==> src/rtl/bnna_pcnt_pkg.sv <==
// Shared definitions for the BNN popcount datapath.
//   WORD_W / RES_W : popcount input word and result widths
//   pc_word_t      : one popcount input word
//   pc_res_t       : one popcount result, 2*popcount(word) - WORD_W, two's complement
//   pcnt_2p_n()    : reference for what the popcount unit computes on a word
package bnna_pcnt_pkg;

    localparam int WORD_W = 64;
    localparam int RES_W  = 8;

    typedef logic [WORD_W-1:0] pc_word_t;
    typedef logic [RES_W-1:0]  pc_res_t;

    // Bipolar popcount: +1 per set bit, -1 per clear bit.
    function automatic pc_res_t pcnt_2p_n(input pc_word_t w);
        int n;
        n = 0;
        for (int i = 0; i < WORD_W; i++) n += int'(w[i]);
        return pc_res_t'(2 * n - WORD_W);
    endfunction

endpackage

==> src/rtl/pcnt_tag_fifo.sv <==
// In-order tag FIFO holding the requester ID of every word issued to the popcount unit.
//   clk, rst       : clock, asynchronous active-low reset (empties the FIFO)
//   push/push_data : write one tag
//   pop/pop_data   : pop_data shows the oldest tag; pop consumes it
//   empty/full     : occupancy flags
// Push and pop in the same cycle are both honoured, including when full.
// DEPTH must be a power of two, at least 2.
module pcnt_tag_fifo #(
    parameter int WIDTH = 2,
    parameter int DEPTH = 8
) (
    input  logic             clk,
    input  logic             rst,
    input  logic             push,
    input  logic [WIDTH-1:0] push_data,
    input  logic             pop,
    output logic [WIDTH-1:0] pop_data,
    output logic             empty,
    output logic             full
);

    localparam int AW = $clog2(DEPTH);

    logic [WIDTH-1:0] mem [DEPTH];
    // One extra wrap bit distinguishes full from empty.
    logic [AW:0]      wr_ptr;
    logic [AW:0]      rd_ptr;
    logic             do_push;
    logic             do_pop;

    assign empty    = (wr_ptr == rd_ptr);
    assign full     = (wr_ptr[AW] != rd_ptr[AW]) && (wr_ptr[AW-1:0] == rd_ptr[AW-1:0]);
    assign do_pop   = pop && !empty;
    assign do_push  = push && (!full || do_pop);
    assign pop_data = mem[rd_ptr[AW-1:0]];

    always_ff @(posedge clk or negedge rst) begin
        if (!rst) begin
            wr_ptr <= '0;
            rd_ptr <= '0;
        end else begin
            if (do_push) wr_ptr <= wr_ptr + (AW+1)'(1);
            if (do_pop)  rd_ptr <= rd_ptr + (AW+1)'(1);
        end
    end

    // Storage carries no reset; only the pointers define what is valid.
    always_ff @(posedge clk) begin
        if (do_push) mem[wr_ptr[AW-1:0]] <= push_data;
    end

endmodule

==> src/rtl/popcount_rr_arbiter.sv <==
// Round-robin arbiter sharing one popcount pipeline among N_REQ requesters.
//   clk, rst      : clock, asynchronous active-low reset
//   req_val_i     : per-lane word valid (must not depend on req_rdy_o)
//   req_data_i    : per-lane words, lane k at [k*WORD_W +: WORD_W]
//   req_rdy_o     : one-hot grant, combinational from req_val_i and the credit count
//   rsp_val_o     : one-hot result valid, routed to the lane that issued the word
//   rsp_data_o    : result, broadcast to all lanes
//   pc_stream_o   : word to popcount unit (holds when idle)
//   pc_val_o      : word valid to popcount unit
//   pc_stream_i   : popcount result
//   pc_val_i      : popcount result valid
//   busy_o        : words are in flight
//   err_o         : sticky, a result arrived with nothing in flight
module popcount_rr_arbiter #(
    parameter int N_REQ        = 4,
    parameter int WORD_W       = bnna_pcnt_pkg::WORD_W,
    parameter int RES_W        = bnna_pcnt_pkg::RES_W,
    parameter int MAX_INFLIGHT = 8,
    parameter int ID_W         = $clog2(N_REQ)
) (
    input  logic                    clk,
    input  logic                    rst,
    input  logic [N_REQ-1:0]        req_val_i,
    input  logic [N_REQ*WORD_W-1:0] req_data_i,
    output logic [N_REQ-1:0]        req_rdy_o,
    output logic [N_REQ-1:0]        rsp_val_o,
    output logic [RES_W-1:0]        rsp_data_o,
    output logic [WORD_W-1:0]       pc_stream_o,
    output logic                    pc_val_o,
    input  logic [RES_W-1:0]        pc_stream_i,
    input  logic                    pc_val_i,
    output logic                    busy_o,
    output logic                    err_o
);

    localparam int CNT_W = $clog2(MAX_INFLIGHT) + 1;

    logic [ID_W-1:0]   ptr;
    logic [ID_W-1:0]   grant;
    logic              any_val;
    logic [WORD_W-1:0] word_sel;
    logic [CNT_W-1:0]  cnt;
    logic [CNT_W-1:0]  cnt_nxt;
    logic              credit_ok;
    logic              accept;
    logic              pop;
    logic [ID_W-1:0]   tag;
    logic              fifo_empty;
    logic              fifo_full;

    // First requesting lane at or after ptr, wrapping at N_REQ.
    always_comb begin
        int              idx;
        logic [ID_W-1:0] sel;
        grant   = '0;
        any_val = 1'b0;
        for (int i = 0; i < N_REQ; i++) begin
            idx = int'(ptr) + i;
            if (idx >= N_REQ) idx = idx - N_REQ;
            sel = ID_W'(idx);
            if (!any_val && req_val_i[sel]) begin
                any_val = 1'b1;
                grant   = sel;
            end
        end
    end

    always_comb begin
        word_sel = '0;
        for (int k = 0; k < N_REQ; k++)
            if (grant == ID_W'(k)) word_sel = req_data_i[k*WORD_W +: WORD_W];
    end

    // Credit check uses the registered count: a return this cycle does not
    // free a slot until next cycle. fifo_full tracks cnt and is only a guard.
    assign credit_ok = (cnt < CNT_W'(MAX_INFLIGHT)) && !fifo_full;
    // Gated by rst so the ready stays low while reset is held.
    assign accept    = rst && any_val && credit_ok;
    // A result with no tag outstanding is dropped and flagged instead.
    assign pop       = pc_val_i && !fifo_empty;

    always_comb begin
        req_rdy_o = '0;
        if (accept) req_rdy_o[grant] = 1'b1;
    end

    always_comb begin
        cnt_nxt = cnt;
        if (accept && !pop)      cnt_nxt = cnt + CNT_W'(1);
        else if (!accept && pop) cnt_nxt = cnt - CNT_W'(1);
    end

    pcnt_tag_fifo #(
        .WIDTH (ID_W),
        .DEPTH (MAX_INFLIGHT)
    ) u_tag_fifo (
        .clk       (clk),
        .rst       (rst),
        .push      (accept),
        .push_data (grant),
        .pop       (pop),
        .pop_data  (tag),
        .empty     (fifo_empty),
        .full      (fifo_full)
    );

    always_ff @(posedge clk or negedge rst) begin
        if (!rst) begin
            ptr         <= '0;
            cnt         <= '0;
            pc_val_o    <= 1'b0;
            pc_stream_o <= '0;
            rsp_val_o   <= '0;
            rsp_data_o  <= '0;
            busy_o      <= 1'b0;
            err_o       <= 1'b0;
        end else begin
            cnt      <= cnt_nxt;
            busy_o   <= (cnt_nxt != '0);
            pc_val_o <= accept;
            if (accept) begin
                ptr         <= (grant == ID_W'(N_REQ-1)) ? '0 : grant + ID_W'(1);
                pc_stream_o <= word_sel;
            end
            rsp_val_o <= pop ? (N_REQ'(1) << tag) : '0;
            if (pop) rsp_data_o <= pc_stream_i;
            if (pc_val_i && fifo_empty) err_o <= 1'b1;
        end
    end

endmodule

==> config.mk <==
export PLATFORM = asap7
export DESIGN_NAME = popcount_rr_arbiter
export DESIGN_NICKNAME = d
export VERILOG_FILES = /design/src/rtl/bnna_pcnt_pkg.sv /design/src/rtl/pcnt_tag_fifo.sv /design/src/rtl/popcount_rr_arbiter.sv
export SDC_FILE = /design/constraint.sdc
export NUM_CORES = 1
export LEC_CHECK = 0
export BUFFER_PORTS_ARGS = -buffer_cell BUFx4_ASAP7_75t_R
export CORE_MARGIN = 1
export CORE_UTILIZATION = 56
export CORNER = BC
export CTS_BUF_LIST = BUFx4_ASAP7_75t_R BUFx8_ASAP7_75t_R
export DETAILED_ROUTE_END_ITERATION = 10
export GPL_ROUTABILITY_DRIVEN = 0
export HOLD_SLACK_MARGIN = 5.0
export PLACE_DENSITY = 0.91
export SYNTH_ARGS = -nofsm -noshare
export SYNTH_HDL_FRONTEND = slang
export SYNTH_HIERARCHICAL = 1
export SYNTH_MINIMUM_KEEP_SIZE = 0
export SYNTH_SLANG_ARGS = --single-unit
==> constraint.sdc <==
# times in ps, capacitances in fF
create_clock -name clk -period 730 [get_ports clk]
set_clock_uncertainty 15 [all_clocks]
set_input_delay 146 -clock clk [delete_from_list [all_inputs] [get_ports clk]]
set_output_delay 146 -clock clk [all_outputs]
set_load 1 [all_outputs]
# After elaboration in Yosys (flattened, before gate mapping)
# Memory sizes are Yosys's and may differ from the RTL's.
# Cells that the tools add are included.
classes:
  order_cmp: 11
  n_mux: 33
  n_reduce_logical: 24
  n_addsub: 12
  n_shift: 1
  eq_ne: 6
ops:
  columns: ["cell", "n"]
  rows:
  - ["64-bit two-way mux", 4]
  - ["2-bit two-way mux", 9]
  - ["4-bit two-way mux", 4]
  - ["2-bit by 3-bit less-than comparator with 1-bit output, second input constant", 5]
  - ["1-bit logical AND", 14]
  - ["4-bit by 1-bit adder with 4-bit output, second input constant", 3]
  - ["1-bit two-way mux", 11]
  - ["3-bit greater-or-equal comparator, second input constant", 3]
  - ["1-bit binary-select mux with 2-bit select", 4]
  - ["2-bit by 1-bit subtractor with 2-bit output, second input constant", 4]
  - ["1-bit zero test", 7]
  - ["2-bit by 2-bit adder with 3-bit output, second input constant", 2]
  - ["2-bit == test, second input constant", 2]
  - ["4-bit == test", 1]
  - ["4-bit less-than comparator, second input constant", 1]
  - ["4-bit nonzero test", 1]
  - ["1-bit by 2-bit << shifter with 4-bit output, first input constant", 1]
  - ["4-bit by 1-bit subtractor with 4-bit output, second input constant", 1]
  - ["2-bit by 1-bit adder with 3-bit output, second input constant", 1]
  - ["3-bit == test", 1]
  - ["2-bit by 3-bit greater-or-equal comparator with 1-bit output, second input constant", 1]
  - ["2-bit by 1-bit adder with 2-bit output, second input constant", 1]
  - ["1-bit demux with 2-bit select", 1]
  - ["2-bit by 1-bit == test with 1-bit output, second input constant", 1]
  - ["other kinds (4)", 4]
totals:
  output_inout_bits: 83
  word_cells: 98
  inputBits: 271
  regBits: 93
  ramBits: 16
  n_memories: 1
mem_list:
  columns: ["memory", "words", "word_bits", "rd", "rd_ports_with_merged_regs", "write_ports", "line", "text"]
  rows:
  - ["u_tag_fifo.mem", 8, 2, 1, 0, 1, "pcnt_tag_fifo.sv:24", "logic [WIDTH-1:0] mem [DEPTH];"]

# Depth between registers and ports, before layout
# Gate-level depths: netlist (run 1).
depth:
  ltp_word: 21
  mapped_depth: 12

# Modules after synthesis
# Netlist (run 1), hierarchy kept.
modules_own_cells:
  columns: ["module", "instances", "area_per_inst_um2", "seq_area_each_um2", "cells_per_inst"]
  rows:
  - ["popcount_rr_arbiter", 1, 90.352, 32.222, 641]
  - ["pcnt_tag_fifo", 1, 20.879, 7.698, 160]

# Worst setup path after synthesis (run 1)
# Ideal clock, no wire load.
synth_path:
  path_kind: "input to output"
  startpoint: "in req_val_i[2]"
  endpoint: "out req_rdy_o[0]"
  path_slack_ps: 307.1
  arrival_ps: 261.9
  required_time_ps: 569.0
  path_buffers: 2
  stages: 6
  path_cell_list: "BUFx3 -> NOR2x1 -> OA211x2 -> OR3x1 -> BUFx2 -> AND2x2"
synth_between:
  elab_chain_cells: 17
  word_cells_on_any_way: 30
synth_rtl:
  columns: ["element", "line", "text"]
  rows:
  - ["start, declared", "popcount_rr_arbiter.sv:23", "input logic [N_REQ-1:0] req_val_i,"]
  - ["1-bit binary-select mux with 2-bit select", "popcount_rr_arbiter.sv:61", "if (!any_val && req_val_i[sel]) begin"]
  - ["1-bit two-way mux (not written as such)", "popcount_rr_arbiter.sv:61", null]
  - ["1-bit two-way mux", "popcount_rr_arbiter.sv:61", null]
  - ["1-bit zero test", "popcount_rr_arbiter.sv:61", null]
  - ["1-bit logical AND", "popcount_rr_arbiter.sv:61", null]
  - ["1-bit two-way mux", "popcount_rr_arbiter.sv:61", null]
  - ["1-bit zero test", "popcount_rr_arbiter.sv:61", null]
  - ["1-bit logical AND", "popcount_rr_arbiter.sv:61", null]
  - ["1-bit two-way mux", "popcount_rr_arbiter.sv:61", null]
  - ["1-bit zero test", "popcount_rr_arbiter.sv:61", null]
  - ["1-bit logical AND", "popcount_rr_arbiter.sv:61", null]
  - ["2-bit two-way mux", "popcount_rr_arbiter.sv:61", null]
  - ["2-bit by 3-bit less-than comparator with 1-bit output (not written as such) or 2-bit by 1-bit greater-or-equal comparator with 1-bit output (tied branches)", "popcount_rr_arbiter.sv:84", "if (accept) req_rdy_o[grant] = 1'b1;"]
  - ["1-bit logical AND (not written as such)", "popcount_rr_arbiter.sv:84", null]
  - ["1-bit two-way mux (not written as such)", "popcount_rr_arbiter.sv:84", null]
  - ["1-bit demux with 2-bit select", "popcount_rr_arbiter.sv:84", null]
  - ["4-bit two-way mux *", "popcount_rr_arbiter.sv:84", null]
  - ["end, declared", "popcount_rr_arbiter.sv:25", "output logic [N_REQ-1:0] req_rdy_o,"]
# Mark *: on every way between the ends. The rest lies on a longest branch, timed or not. The select of a mux whose other input is x is not followed.

# Worst setup path in the final report (run 1)
layout_path:
  startpoint: "in rst"
  endpoint: "out req_rdy_o[1]"
layout_between:
  elab_chain_cells: 3
layout_rtl:
  columns: ["element", "line", "text"]
  rows:
  - ["start, declared", "popcount_rr_arbiter.sv:22", "input logic rst,"]
  - ["1-bit logical AND (2 in a row)", "popcount_rr_arbiter.sv:78", "assign accept = rst && any_val && credit_ok;"]
  - ["via accept", "popcount_rr_arbiter.sv:45", "logic accept;"]
  - ["4-bit two-way mux", "popcount_rr_arbiter.sv:84", null]
# The timed path passes the listed nets, and every way through them passes these cells.

==> flow_summary.yaml, run 1 <==
synth:
  synthTopCellsByArea: "DFFASRHQNx1, OA31x2, AND3x1, AO221x1, NAND2x1"
  yosys_warnings: 33
  yosys_most_used_dff: "DFFASRHQNx1"
  synth-seq-cells: 109
  avgSynthCellArea_um2: 0.139
  ys_seq_area_share_pct: 35.9
  syn_area_um2: 111
  synthCells: 801
  yosysTopAreaCellShare_pct: 31.7
  synth_cell_type_count: 40
  yosys.area.top_type: "DFFASRHQNx1"
  ys_async_sr_fraction_pct: 85.3
layout:
  diodes: 0
  drive_gt1_share_pct: 42.2
  final_common_cell: "BUFx4"
  nFillCells: 965
  nets: 1459
  areaGrowthSynthToFinish_pct: 34.4
  final_area_um2: 150
  final_cell_mix: "BUFx4, AND3x1, INVx1, DFFASRHQNx1, TIEHIx1"
  multi_input_area_um2: 59.3
  seqCellArea_um2: 39.9
clock_network:
  cts_max_path_buffers: 2
  cts_root_buffer: "BUFx4"
  cts_buffers: 9
  cts.htree.levels: 3
  clkTransAtPathRegs_ps: 21
  ctsResizeCount: 0
  postCtsSetupBuffers: 0
  cts_tree: "built"
  clock_sinks: 109
  clock_latency_ps: 50
  cts_hold_buf: 0
global_routing:
  grt_max_degree: 135
  grt.overflow.total: 0
  first_global_vias: 8822
  track_usage_pct: 14.7
  grt_pass1_wl_um: 4850
floorplan:
  row_count: 51
  initial_core_util_pct: 57.5
  io_pins: 354
  core_area_um2: 193
  die_w_um: 16.1
  die_area_um2: 259
  die_h_um: 16.1
pwr:
  p_per_area_nw_per_um2: 2680
  power_leakage_nw: 98.9
  ir_worst_vdd_uv: 1010
setup_path:
  max_stage_delay_ps: 46
  start_kind: "primary input"
  end_kind: "primary output"
  crit_slowest_cell: "AND2x2"
  rr_worst_depth: 7
  cp_cell_sequence: "BUFx4, AND2x2, NAND3x2, INVx2, AND2x2, BUFx4"
  path_class: "primary input to primary output"
  worst_ep_arrival_time_ps: 357
  cp_max_fo: 94
  crit_required_ps: 569
status:
  outcome: "finished, violations left"
  violations: "max-slew violations"
timing:
  max_slew_margin_pct: -27.5
  finalMaxSlewViolations: 68
  min_period_over_period_pct: 70.9
  setup_viol_count_final: 0
  max_slew.worst_pin.slew_ps: 408
  fin_crit_ps: 518
  setup_tns_ps: 0
  final-hold-violation-count: 0
  rsz0062_at_grt: "false"
  fmax_mhz: 1930
place:
  place_hpwl_um: 2400
  placed_cell_area_um2: 148
  port_buffers: 353
routing:
  drt-initial-drc-count: 269
  vias: 9781
  wl_um: 3200
  ant_nets: 0
  dr.pass1.iters: 6
  drc_errors: 0
  wl_per_cell_um: 2.47
  vias_per_cell: 7.55
worst_hold_path:
  min_path_cells: 1
  hold_path.class: "flop to flop"
run:
  drv_cap: 0
==> worst max-delay path: cells and delay by family <==
kind / cells / cell delay [ps]
buffers and inverters: 3 / 89
AND/OR/NAND/NOR: 3 / 88
==> metrics by stage <==
| step | utilization [%] | std cells | total power [mW] | setup WS, ps | hold WS, ps |
|---|---|---|---|---|---|
| final | 77.3 | 1295 | 0.401 | 212 | 20.9 |
| after CTS | 77.3 | 1295 | 0.400 | 213 | 20.5 |
| after global routing | 77.3 | 1295 | 0.410 | 201 | 22.9 |
| after detailed placement | 76.5 | 1279 | 0.285 | 215 | 20.5 |
| after global placement | 76.5 | 1279 | 0.284 | 220 | 20.1 |
| after floorplan | - | 892 | 0.232 | 307 | 19.4 |
==> layout make-up <==
class / count / share of cell area (%)
timing repair buffer: 357 / 24.4
clock inverter: 2 / 0.0975
tap: 102 / 1.99
multi-input combinational: 503 / 39.7
sequential: 109 / 26.7
clock buffer: 14 / 1.00
tie: 93 / 2.72
inverter: 115 / 3.43
==> registers in the layout (all words and copies together) (netlist names) <==
| register | count |
|---|---|
| pc_stream_o | 64 |
| u_tag_fifo/mem | 16 |
| rsp_data_o | 8 |
| cnt | 4 |
| rsp_val_o | 4 |
| u_tag_fifo/rd_ptr | 4 |
| u_tag_fifo/wr_ptr | 4 |
| ptr | 2 |
| busy_o | 1 |
| err_o | 1 |
| pc_val_o | 1 |
==> cells in the mapped netlist (2+ instances only) <==
cell type and count:
BUFx6f 9, BUFx4f 6, OR4x2 2, DFFHQNx1 16
AND4x1 3, AO22x1 2, DFFASRHQNx1 93, AND4x2 4
OR3x1 13, AOI21x1 6, OAI22x1 3, AO32x1 6
OA21x2 7, XOR2x2 4, AO221x1 64, BUFx3 3
OR4x1 7, AO21x1 22, NOR2x1 13, AND3x1 153
TIEHIx1 2, BUFx2 51, OA31x2 64, NAND2x1 80
AND2x2 16, BUFx12f 3, OA211x2 13, INVx1 112
XNOR2x2 13
==> path summary, 6_finish.rpt <==
check	start	endpoint	slack, ps
max	rst	req_rdy_o[1]	212
min reg2reg	u_tag_fifo/mem[3][0]	u_tag_fifo/mem[3][0]	21
min	u_tag_fifo/mem[3][0]	u_tag_fifo/mem[3][0]	21
max in group asynchronous	rst	pc_stream_o[61]	533
min in group asynchronous	rst	pc_val_o	93
max reg2reg	u_tag_fifo/rd_ptr[1]	pc_stream_o[9]	273
==> metal layers <==
| layer | up-vias | global-route usage, % | wire (µm) |
|---|---|---|---|
| M7 | - | 0 | 0 |
| M6 | 0 | 0 | 0 |
| M5 | 0 | 8.44 | 308 |
| M4 | 257 | 6.19 | 488 |
| M3 | 956 | 27.4 | 1440 |
| M2 | 5054 | 30.9 | 964 |
| M1 | 3514 | - | - |
==> kinds of logic after synthesis <==
logic type / Yosys count / share of synthesized area, %
other: 2 / 0.0786
XOR/XNOR: 18 / 2.61
AND/OR/NAND/NOR: 295 / 23.7
flip-flops: 109 / 35.9
AO/OA/AOI/OAI: 190 / 27.0
buffers and inverters: 187 / 10.7
==> power breakdown <==
group	internal [mW]	switching, mW	total, mW
Sequential	0.186	0.00000000000000000312	0.186
Clock	0.0500	0.0717	0.122
Combinational	0.0550	0.0385	0.0936
Power figures use the tool's default switching activity.
==> run 2: changes to the inputs <==
- CORE_UTILIZATION: 56 -> 47
- PLACE_DENSITY: 0.91 -> 0.82
- clock period: 730 -> 460 ps (I/O delays scaled with it)
==> run 2 against run 1 <==
Compared with the run above: the run now ends clean; combinational power up 59%; flip-flop and latch count did not move; design area grew 1.3%; clock power rose by 72%; core utilization fell by 12 points; register-to-register slack worse by 200 ps; global-route usage down 1.9 points.
==> flow_summary.yaml, run 2 (synthesized netlist as in run 1, its figures left out) <==
floorplan:
  die_h_um: 17.4
  core_area_um2: 232
  die_w_um: 17.4
  row_count: 56
  initial_core_util_pct: 48.0
  io_pins: 354
  die_area_um2: 302
clock_network:
  cts_buffers: 9
  cts_root_buffer: "BUFx4"
  clock_latency_ps: 53
  postCtsSetupBuffers: 0
  clock_sinks: 109
  cts_hold_buf: 0
  ctsResizeCount: 0
  cts.htree.levels: 3
  clkTransAtPathRegs_ps: 25
  cts_max_path_buffers: 2
  cts_tree: "built"
timing:
  fin_ws_ps: 53.8
  min_period_over_period_pct: 88.3
  finalMaxSlewViolations: 0
  fin_crit_ps: 406
  rsz0062_at_grt: "false"
  max_slew_margin_pct: 24.6
  final-hold-violation-count: 0
  timing.hold.ws_ps: 21.2
  setup_viol_count_final: 0
  max_slew.worst_pin.slew_ps: 241
  fmax_mhz: 2460
  setup_tns_ps: 0
setup_path:
  path_delay_family: "simple AND/OR/NAND/NOR gates"
  cp_max_fo: 21
  max_stage_delay_ps: 75
  ff2ff_setup_slack_ps: 76
  end_kind: "primary output"
  crit_buf_inv: 3
  crit_slowest_cell: "DFFASRHQNx1"
  path_class: "flop to primary output"
  crit_required_ps: 353
  start_kind: "flop"
  worst_ep_arrival_time_ps: 299
  cp_cell_sequence: "XNOR2x2, AND4x1, INVx1, NAND3x2, INVx2, AND2x2, BUFx4"
layout:
  areaGrowthSynthToFinish_pct: 36.2
  top_register: "pc_stream_o"
  nets: 1467
  diodes: 0
  final_common_cell: "BUFx4"
  largest_register_ffs: 64
  drive_gt1_share_pct: 42.6
  final_cell_mix: "BUFx4, AND3x1, INVx1, DFFASRHQNx1, TIEHIx1"
place:
  port_buffers: 353
  dpl_worst_slack_ps: 85.6
  place_hpwl_um: 2440
global_routing:
  track_usage_pct: 12.8
  grt_max_degree: 135
  grt_pass1_wl_um: 4860
  first_global_vias: 8948
  grt.overflow.total: 0
pwr:
  ir_worst_vdd_uv: 1700
  p_per_area_nw_per_um2: 4310
  power_leakage_nw: 100
  total_power_mw: 0.653
routing:
  vias_per_cell: 7.36
  m2_length_um: 1020
  drt-initial-drc-count: 309
  ant_nets: 0
  drc_errors: 0
  vias: 9658
  dr.pass1.iters: 4
  wl_per_cell_um: 2.50
  wl_m3_um: 1450
  wl_um: 3280
  dr_wl_m4_um: 467
worst_hold_path:
  hold_path.class: "flop to flop"
run:
  drv_cap: 0
status:
  outcome: "finished, final reports clean"
==> run 2: worst paths after layout <==
kind                                      start                   end  cells past startpoint
min in group asynchronous                   rst       pc_stream_o[16]                      1
hold reg to reg            u_tag_fifo/mem[3][0]  u_tag_fifo/mem[3][0]                      1
hold / removal             u_tag_fifo/mem[3][0]  u_tag_fifo/mem[3][0]                      1
setup / recovery           u_tag_fifo/wr_ptr[2]          req_rdy_o[3]                      7
setup reg to reg           u_tag_fifo/wr_ptr[2]  u_tag_fifo/wr_ptr[3]                      9
max in group asynchronous                   rst                cnt[3]                      2
==> run 2: report_power, final <==
part	switching (mW)	internal (mW)	total (mW)
logic	0.0619	0.0874	0.149
clock network	0.145	0.0647	0.210
registers	0.00000000000000000452	0.294	0.294
total	0.207	0.446	0.653
==> run 2: stage by stage <==
step	std cells	util [%]	cell area [µm²]
2_1_floorplan	892	-	115
6_report	1313	65.3	152
3_3_place_gp	1297	64.2	149
5_1_grt	1313	65.3	152
4_1_cts	1313	65.3	152
3_5_place_dp	1297	64.2	149
==> run 2: final cells by class <==
type                       instances  area [µm²]
tap                              112        3.27
clock buffer                       9       0.919
sequential                       109        39.9
fill                            1233        80.4
timing repair buffer             365        37.2
tie                               93        4.07
inverter                         115        5.13
multi-input combinational        503        59.3
clock inverter                     7        1.68
==> run 2: layer usage <==
metal	vias to the layer above	GRT usage, %	part of all wire (%)
M7	-	0	0
M6	0	0	0
M5	0	8.11	10
M4	247	5.22	14
M3	830	23.4	44
M2	5050	27.0	31
M1	3531	-	-
==> run 3: changes to the inputs <==
- CORE_MARGIN: 1 -> 2
==> run 3 against run 2 <==
Compared with the run above: power is 2.2% lower; non-clock buffer count is 1 higher; setup slack worse by 3.3 ps; largest power group unchanged; final cell count hardly changed; flip-flop and latch count stayed put; sequential power hardly changed; via count is 1.5% higher; first-iteration DRC count is 0.32% lower; die area is 24% higher; largest cell class unchanged; register-to-register slack better by 12 ps; critical path depth stayed put; count of clock-buffer cells in the layout is 2 higher.
==> flow_summary.yaml, run 3 (synthesized netlist as in run 1, its figures left out) <==
pwr:
  internal_power_mw: 0.455
  ir_worst_vdd_uv: 1770
  pwr-share-comb_pct: 23.5
  switching_power_mw: 0.184
  p_sw_share_pct: 28.8
  clkPwrFrac_pct: 30.4
  total_power_mw: 0.639
  sequentialPowerShare_pct: 46.0
  p_per_area_nw_per_um2: 4230
  power_leakage_nw: 101
clock_network:
  cts_buffers: 9
  cts_max_path_buffers: 2
  clock_sinks: 109
  clock_latency_ps: 51
  ctsResizeCount: 0
  cts_root_buffer: "BUFx4"
  postCtsSetupBuffers: 0
  cts.htree.levels: 3
  cts_hold_buf: 0
  clkTransAtPathRegs_ps: 23
  cts_tree: "built"
worst_hold_path:
  hold_path.class: "flop to flop"
  min_path_cells: 1
routing:
  drc_errors: 0
  vias_per_cell: 7.46
  vias: 9800
  m2_length_um: 1140
  drt-initial-drc-count: 308
  highest_layer: "M5"
  ant_nets: 0
  wl_um: 3660
  dr_wl_m4_um: 512
  wl_m3_um: 1540
  dr.pass1.iters: 4
  wl_per_cell_um: 2.79
layout:
  diodes: 0
  final_area_um2: 151
  final_common_cell: "BUFx4"
  seqCellArea_um2: 39.9
  drive_gt1_share_pct: 42.7
  areaGrowthSynthToFinish_pct: 35.7
  top_register: "pc_stream_o"
  nets: 1468
  largest_register_ffs: 64
  multi_input_area_um2: 59.3
  nFillCells: 1182
  final_cell_mix: "BUFx4, AND3x1, INVx1, DFFASRHQNx1, TIEHIx1"
status:
  outcome: "finished, final reports clean"
setup_path:
  path_class: "flop to primary output"
  crit_required_ps: 353
  worst_ep_arrival_time_ps: 303
  cp_max_fo: 21
  start_kind: "flop"
  end_kind: "primary output"
  rr_worst_depth: 11
  ff2ff_setup_slack_ps: 88
timing:
  min_period_over_period_pct: 89.0
  fmax_mhz: 2440
  fin_crit_ps: 410
  setup_viol_count_final: 0
  max_slew_margin_pct: 25.2
  rsz0062_at_grt: "false"
  finalMaxSlewViolations: 0
  fin_ws_ps: 50.4
  max_slew.worst_pin.slew_ps: 239
  final-hold-violation-count: 0
  setup_tns_ps: 0
place:
  dpl_worst_slack_ps: 91.2
  place_hpwl_um: 2820
  port_buffers: 353
  placed_cell_area_um2: 149
global_routing:
  grt_pass1_wl_um: 5290
  grt.overflow.total: 0
  grt_max_degree: 135
  first_global_vias: 8854
  track_usage_pct: 11.1
floorplan:
  die_w_um: 19.4
  die_h_um: 19.4
  core_area_um2: 231
  io_pins: 354
  die_area_um2: 376
  row_count: 56
  initial_core_util_pct: 48.1
run:
  drv_cap: 0
## run 3: power by group through the flow
stage	clock, mW	combinational [mW]	sequential (mW)
2_1_floorplan	0	0.0635	0.304
3_3_place_gp	0	0.148	0.304
3_5_place_dp	0	0.149	0.304
4_1_cts	0.196	0.149	0.294
5_1_grt	0.206	0.155	0.294
6_report	0.194	0.150	0.294
## run 3: worst paths after layout
kind	from	end
max in group asynchronous	rst	pc_stream_o[56]
min in group asynchronous	rst	pc_stream_o[41]
max	u_tag_fifo/wr_ptr[0]	req_rdy_o[3]
min	u_tag_fifo/mem[7][1]	u_tag_fifo/mem[7][1]
max reg2reg	u_tag_fifo/wr_ptr[0]	u_tag_fifo/mem[5][1]
min reg2reg	u_tag_fifo/mem[7][1]	u_tag_fifo/mem[7][1]
## run 3: final cells by class
type	instances	area share, %
Multi-Input combinational cell	503	39.3
Sequential cell	109	26.5
Timing Repair Buffer	366	24.9
Inverter	115	3.40
Tie cell	93	2.70
Tap cell	112	2.16
Clock buffer	11	0.841
Clock inverter	5	0.261
## run 3: layer usage
metal	GRT usage, %	up-vias
M5	8.92	0
M7	0	-
M4	5.37	265
M1	-	3533
M2	22.1	5129
M3	19.1	873
M6	0	0
## run 3: metrics by stage
step                      cells  utilization [%]  hold WS (ps)
after floorplan             892                -          19.4
after global placement     1297             64.4          20.2
after detailed placement   1297             64.4          20.6
after CTS                  1313             65.2          21.0
after global routing       1314             65.3          22.9
final                      1314             65.3          21.2
## run 3: worst max-delay path, stage by stage (launching register included)
cell and delay, ps:
DFFASRHQNx1 75, XNOR2x2 30, AND4x1 36, INVx1 18, NAND3x2 15, INVx2 27, AND2x2 27, BUFx4 18
